--- src/rtl/n8877_media_pkg.sv ---
// Shared types and constants for the n8877 media-side sector buffer.
package n8877_media_pkg;

  localparam int unsigned SECT_WORDS = 128;
  localparam int unsigned IDX_W      = 7;
  localparam int unsigned TAG_W      = 12;

  localparam logic [7:0]  BUSFREE_DEFAULT   = 8'h00;
  localparam logic [22:0] BASE_ADDR_DEFAULT = 23'h000000;

  typedef enum logic [1:0] {
    MS_IDLE = 2'd0,
    MS_FILL = 2'd1,
    MS_NEXT = 2'd2
  } media_state_e;

  // External word address of a sector word; wraps modulo 2^23.
  function automatic logic [22:0] word_addr(input logic [22:0]      base,
                                            input logic [TAG_W-1:0] tag,
                                            input logic [IDX_W-1:0] idx);
    return base + {4'b0000, tag, idx};
  endfunction

endpackage

--- src/rtl/n8877_media_ram.sv ---
// 128x16 simple dual-port sector buffer: synchronous write, registered read.
module n8877_media_ram
  import n8877_media_pkg::*;
(
  input  logic             clk,
  input  logic             we_i,
  input  logic [IDX_W-1:0] waddr_i,
  input  logic [15:0]      wdata_i,
  input  logic [IDX_W-1:0] raddr_i,
  output logic [15:0]      rdata_o
);

  logic [15:0] mem_q [SECT_WORDS];

  always_ff @(posedge clk) begin
    if (we_i) begin
      mem_q[waddr_i] <= wdata_i;
    end
    rdata_o <= mem_q[raddr_i];
  end

endmodule

--- src/rtl/n8877_media.sv ---
// Media-side responder for the mb8877 fake FDC: serves faddr reads from a local
// sector buffer refilled over a req/ack word bus. Option: N8877_MEDIA_MISS_CNT_EN.
module n8877_media
  import n8877_media_pkg::*;
#(
  parameter logic [22:0] base_addr = BASE_ADDR_DEFAULT,
  parameter logic [7:0]  busfree   = BUSFREE_DEFAULT
) (
  input  logic        clk,
  input  logic        rst_n,
  input  logic [19:0] faddr,
  input  logic        frd,
  output logic [15:0] frdata,
  output logic [22:0] mem_addr,
  output logic        mem_req,
  input  logic        mem_ack,
  input  logic [15:0] mem_rdata,
  output logic        ready
`ifdef N8877_MEDIA_MISS_CNT_EN
  ,
  output logic [7:0]  miss_cnt
`endif
);

  media_state_e     state_q, state_d;
  logic [TAG_W-1:0] tag_q, tag_d;
  logic [IDX_W-1:0] idx_q, idx_d;
  logic             valid_q, valid_d;
  logic             req_q, req_d;
  logic [22:0]      addr_q, addr_d;
  logic             hit_q;
  logic             hit;
  logic             ram_we;
  logic [15:0]      ram_rdata;
  logic [TAG_W-1:0] sect;

  assign sect = faddr[19:8];
  assign hit  = valid_q && (tag_q == sect);

  always_comb begin
    state_d = state_q;
    tag_d   = tag_q;
    idx_d   = idx_q;
    valid_d = valid_q;
    req_d   = req_q;
    ram_we  = 1'b0;
    unique case (state_q)
      MS_IDLE: begin
        if (!hit) begin
          tag_d   = sect;
          valid_d = 1'b0;
          idx_d   = '0;
          req_d   = 1'b1;
          state_d = MS_FILL;
        end
      end
      MS_FILL: begin
        if (mem_ack) begin
          ram_we  = 1'b1;
          req_d   = 1'b0;
          state_d = MS_NEXT;
        end
      end
      MS_NEXT: begin
        // A sector change seen here abandons the partial fill; valid stays low.
        if (sect != tag_q) begin
          tag_d   = sect;
          idx_d   = '0;
          req_d   = 1'b1;
          state_d = MS_FILL;
        end else if (idx_q == IDX_W'(SECT_WORDS - 1)) begin
          valid_d = 1'b1;
          state_d = MS_IDLE;
        end else begin
          idx_d   = idx_q + 1'b1;
          req_d   = 1'b1;
          state_d = MS_FILL;
        end
      end
      default: begin
        req_d   = 1'b0;
        state_d = MS_IDLE;
      end
    endcase
    addr_d = word_addr(base_addr, tag_d, idx_d);
  end

  always_ff @(posedge clk or negedge rst_n) begin
    if (!rst_n) begin
      state_q <= MS_IDLE;
      tag_q   <= '0;
      idx_q   <= '0;
      valid_q <= 1'b0;
      req_q   <= 1'b0;
      addr_q  <= '0;
      hit_q   <= 1'b0;
    end else begin
      state_q <= state_d;
      tag_q   <= tag_d;
      idx_q   <= idx_d;
      valid_q <= valid_d;
      req_q   <= req_d;
      addr_q  <= addr_d;
      hit_q   <= hit;
    end
  end

  n8877_media_ram u_ram (
    .clk     (clk),
    .we_i    (ram_we),
    .waddr_i (idx_q),
    .wdata_i (mem_rdata),
    .raddr_i (faddr[7:1]),
    .rdata_o (ram_rdata)
  );

  // RAM read is already registered; hit_q aligns the valid qualifier with it.
  assign frdata   = hit_q ? ram_rdata : {busfree, busfree};
  assign ready    = hit_q;
  assign mem_req  = req_q;
  assign mem_addr = addr_q;

`ifdef N8877_MEDIA_MISS_CNT_EN
  logic       frd_q;
  logic [7:0] miss_q;

  always_ff @(posedge clk or negedge rst_n) begin
    if (!rst_n) begin
      frd_q  <= 1'b0;
      miss_q <= '0;
    end else begin
      frd_q <= frd;
      if (frd && !frd_q && !hit && (miss_q != '1)) begin
        miss_q <= miss_q + 8'd1;
      end
    end
  end

  assign miss_cnt = miss_q;

  logic unused_in;
  assign unused_in = faddr[0];
`else
  logic unused_in;
  assign unused_in = ^{frd, faddr[0]};
`endif

endmodule

--- config.mk ---
export PLATFORM = ihp-sg13g2
export DESIGN_NAME = n8877_media
export DESIGN_NICKNAME = d
export VERILOG_FILES = /design/src/rtl/n8877_media_pkg.sv /design/src/rtl/n8877_media_ram.sv /design/src/rtl/n8877_media.sv
export SDC_FILE = /design/constraint.sdc
export NUM_CORES = 2
export LEC_CHECK = 0
export BUFFER_PORTS_ARGS = -buffer_cell sg13g2_buf_2
export CORE_MARGIN = 24
export CORE_UTILIZATION = 35
export CTS_BUF_LIST = sg13g2_buf_8 sg13g2_buf_16
export CTS_CLUSTER_SIZE = 4
export DETAILED_ROUTE_END_ITERATION = 8
export PLACE_DENSITY = 0.49
export SKIP_CTS_REPAIR_TIMING = 1
export SYNTH_ARGS = -nofsm -noshare
export SYNTH_HDL_FRONTEND = slang
export SYNTH_SLANG_ARGS = --single-unit
--- constraint.sdc ---
create_clock -name clk -period 2.8 [get_ports clk]
set_input_delay 0 -clock clk [delete_from_list [all_inputs] [get_ports clk]]
set_output_delay 0 -clock clk [all_outputs]
set_load 0.02 [all_outputs]
==> metrics.cfg <==
[floorplan]
fp.dieW_um=771.4
n_tap_cell=0
num_rows=190
dieArea_mm2=0.5951
io_pins=81
core_area_mm2=0.5195
fp.dieH_um=771.4
initial_utilization_pct=35.26

[timing]
drv_fanout=5
drv_slew=0
fin_crit_sh_pct=84.02
rsz0062_at_grt=no
max_freq_ghz=0.4251
fin_worst_skew_ns=0.02513
period_minus_slack_ns=2.353
fin_setup_tns_ns=0
tightest_slew_ns=0.8493
finalHoldViolCount=0
setup_viol=0
slew_headroom_pct=66.13

[worst_setup_path]
cp_max_fo=8
cp.buffers_inverters=4
end_kind=register
startpoint=state_q[1]$_DFFE_PN0P_
cp_slowest_cell=nor2_2
worstPathCellList=inv_8, nand3_1, inv_8, nand2_2, nor2_2, buf_2, nand2_2, buf_4, mux2_1
start_kind=register
critical_path_class=register to register
cp.arrival_ns=2.76
timing.rr.start=state_q[1]$_DFFE_PN0P_
required_ns=3.21
r2r_cells=9
crit_family=simple AND/OR/NAND/NOR gates
slowest_delay_ns=0.46
crit-reg2reg-capture=u_ram.mem_q[71][5]$_DFFE_PP_
reg2reg_setup_slack_ns=0.45

[power]
combPwrFrac_pct=3.1
clockPowerShare_pct=54.0
p_int_uw=79630
p_leak_uw=20.08
p_sw_uw=15250
p_sw_share_pct=16.07
seqPwrFrac_pct=42.9
p_per_area_mw_per_mm2=414.3
ir_drop_mv=7.897

[cts]
clk_pin_slew_ns=0.02
cts.sinks=2088
tritoncts=built
clock-root-buffer=buf_16
clockBufferDepth=5
htreeDepth=7
cts_buffers=719
clk_latency_ns=0.54

[run]
cap_violations=0

[grt]
grt_use_total_pct=9.684
grt_pass1_wl_mm=623.4
antenna_found_initial=17
grt_max_degree=17
grt_overflow=0
grt_pass1_vias=66217

[final_layout]
drive_above_1_share_pct=12.46
fillers=28706
mostFrequentLayoutCells=2245 x mux2_1, 2088 x dfrbpq_1, 2064 x tiehi, 761 x buf_1, 731 x buf_16
layout.cells.non_filler=9760
syn2layout_area_growth_pct=25.06
final_nets=9788
regArea_mm2=0.1023
final_common_cell=mux2_1
multi_input_area_mm2=0.06756

[yosys]
syn_avg_cell_area_um2=28.06
synth_cell_types=39
ys_top_cells_by_area=dfrbpq_1 56%, mux2_1 22%, mux4_1 9.9%, buf_8 3.5%, buf_16 1.2%
ys.flop_type=dfrbpq_1
syn-instance-count=6527
syn_area_mm2=0.1832
yosysWarnings=1
synth_area_leader_cell=dfrbpq_1
synth-seq-cells=2088
synth_seq_area_share_pct=55.84
synth_top_area_share_pct=55.84

[drt]
vias=59999
wl_per_cell_um=46.69
wirelength_mm=455.7
drtIter0Drc=2788
drt_pass1_iterations=5
ant_nets=0
vias_per_cell=6.147
drc_errors=0

[run_status]
violations=fanout limit
status=complete, but fails checks

[placement]
globalplace.congestion=0.5008
hpwl_mm=344.6
placedCellCount=8977
portBuffers=74

[hold_path]
hold_path.class=input port to asynchronous set/reset pin

[state kept, by name, indices dropped and copies added (netlist names)]
signal,flops
u_ram.mem_q,2048
u_ram.rdata_o,16
tag_q,12
idx_q,6
state_q,2
mem_addr,1
mem_req,1
ready,1
valid_q,1
[worst max-delay path by stage]
stage	cells past startpoint	slack, ns	to
after floorplan	14	1.47	u_ram.mem_q[68][10]$_DFFE_PP_
after global placement	11	0.31	u_ram.rdata_o[11]$_DFF_P_
after detailed placement	10	0.35	u_ram.rdata_o[4]$_DFF_P_
after CTS	9	0.32	u_ram.mem_q[71][9]$_DFFE_PP_
after global routing	8	0.21	u_ram.mem_q[79][1]$_DFFE_PP_
final	9	0.45	u_ram.mem_q[71][5]$_DFFE_PP_
[cell type report]
cell class                      count  share of cell area, %
Sequential cell                  2088                  44.65
Multi-Input combinational cell   3632                  29.49
Clock buffer                      729                  14.44
Tie cell                         2068                  6.552
Timing Repair Buffer             1208                  4.770
Inverter                           31                0.08633
Antenna cell                        4               0.009505
[worst min-delay path, cell delays in order]
cell and delay (ns):
dlygate4sd3_1 0.34, buf_2 0.09, buf_1 0.16
[through the flow]
step | worst slack, ns | utilization (%) | total power, uW | area [um^2] | hold slack (ns)
after floorplan | 1.465 | - | 43050 | 198200 | 0.09701
after global placement | 0.3075 | 37.57 | 43880 | 195200 | 0.2068
after detailed placement | 0.3452 | 37.57 | 43890 | 195200 | 0.2077
after CTS | 0.3210 | 43.93 | 94980 | 228200 | -0.5598
after global routing | 0.2132 | 44.09 | 96780 | 229100 | 0.01683
final | 0.4475 | 44.09 | 94900 | 229100 | 0.1908
[synth_stat cells, types with 26 or more instances]
cell	instances
mux4_1	476
nand2_2	73
nor2_1	108
nand2_1	122
o21ai_1	138
a21oi_1	59
nor3_1	26
buf_2	39
and2_1	40
buf_1	264
nand2b_1	91
nand3_1	35
a221oi_1	69
buf_4	150
buf_8	271
inv_1	27
a22oi_1	39
buf_16	50
dfrbpq_1	2088
mux2_1	2245
[power by group through the flow]
stage | clock network, uW | registers, uW | logic, uW
2_1_floorplan | 0 | 41000 | 2030
3_3_place_gp | 0 | 41000 | 2860
3_5_place_dp | 0 | 41000 | 2860
4_1_cts | 51400 | 40800 | 2870
5_1_grt | 52800 | 40800 | 3170
6_report | 51200 | 40800 | 2940
[layer usage]
metal / routed length (um) / share of wire, % / GRT usage [%]
Metal2: 224000 / 49 / 21.48
Metal4: 9018 / 2.0 / 0.2764
Metal5: 2291 / 0.50 / 0.1672
Metal3: 220300 / 48 / 17.14
[cell families after synthesis]
family	after synthesis	share of synthesized area, %
other	2	0.007924
buffers and inverters	805	7.264
XOR/XNOR	12	0.09509
flip-flops	2088	55.84
AO/OA/AOI/OAI	316	1.830
AND/OR/NAND/NOR	583	2.821
multiplexers	2721	32.14
(Power assumes the default switching activity.)
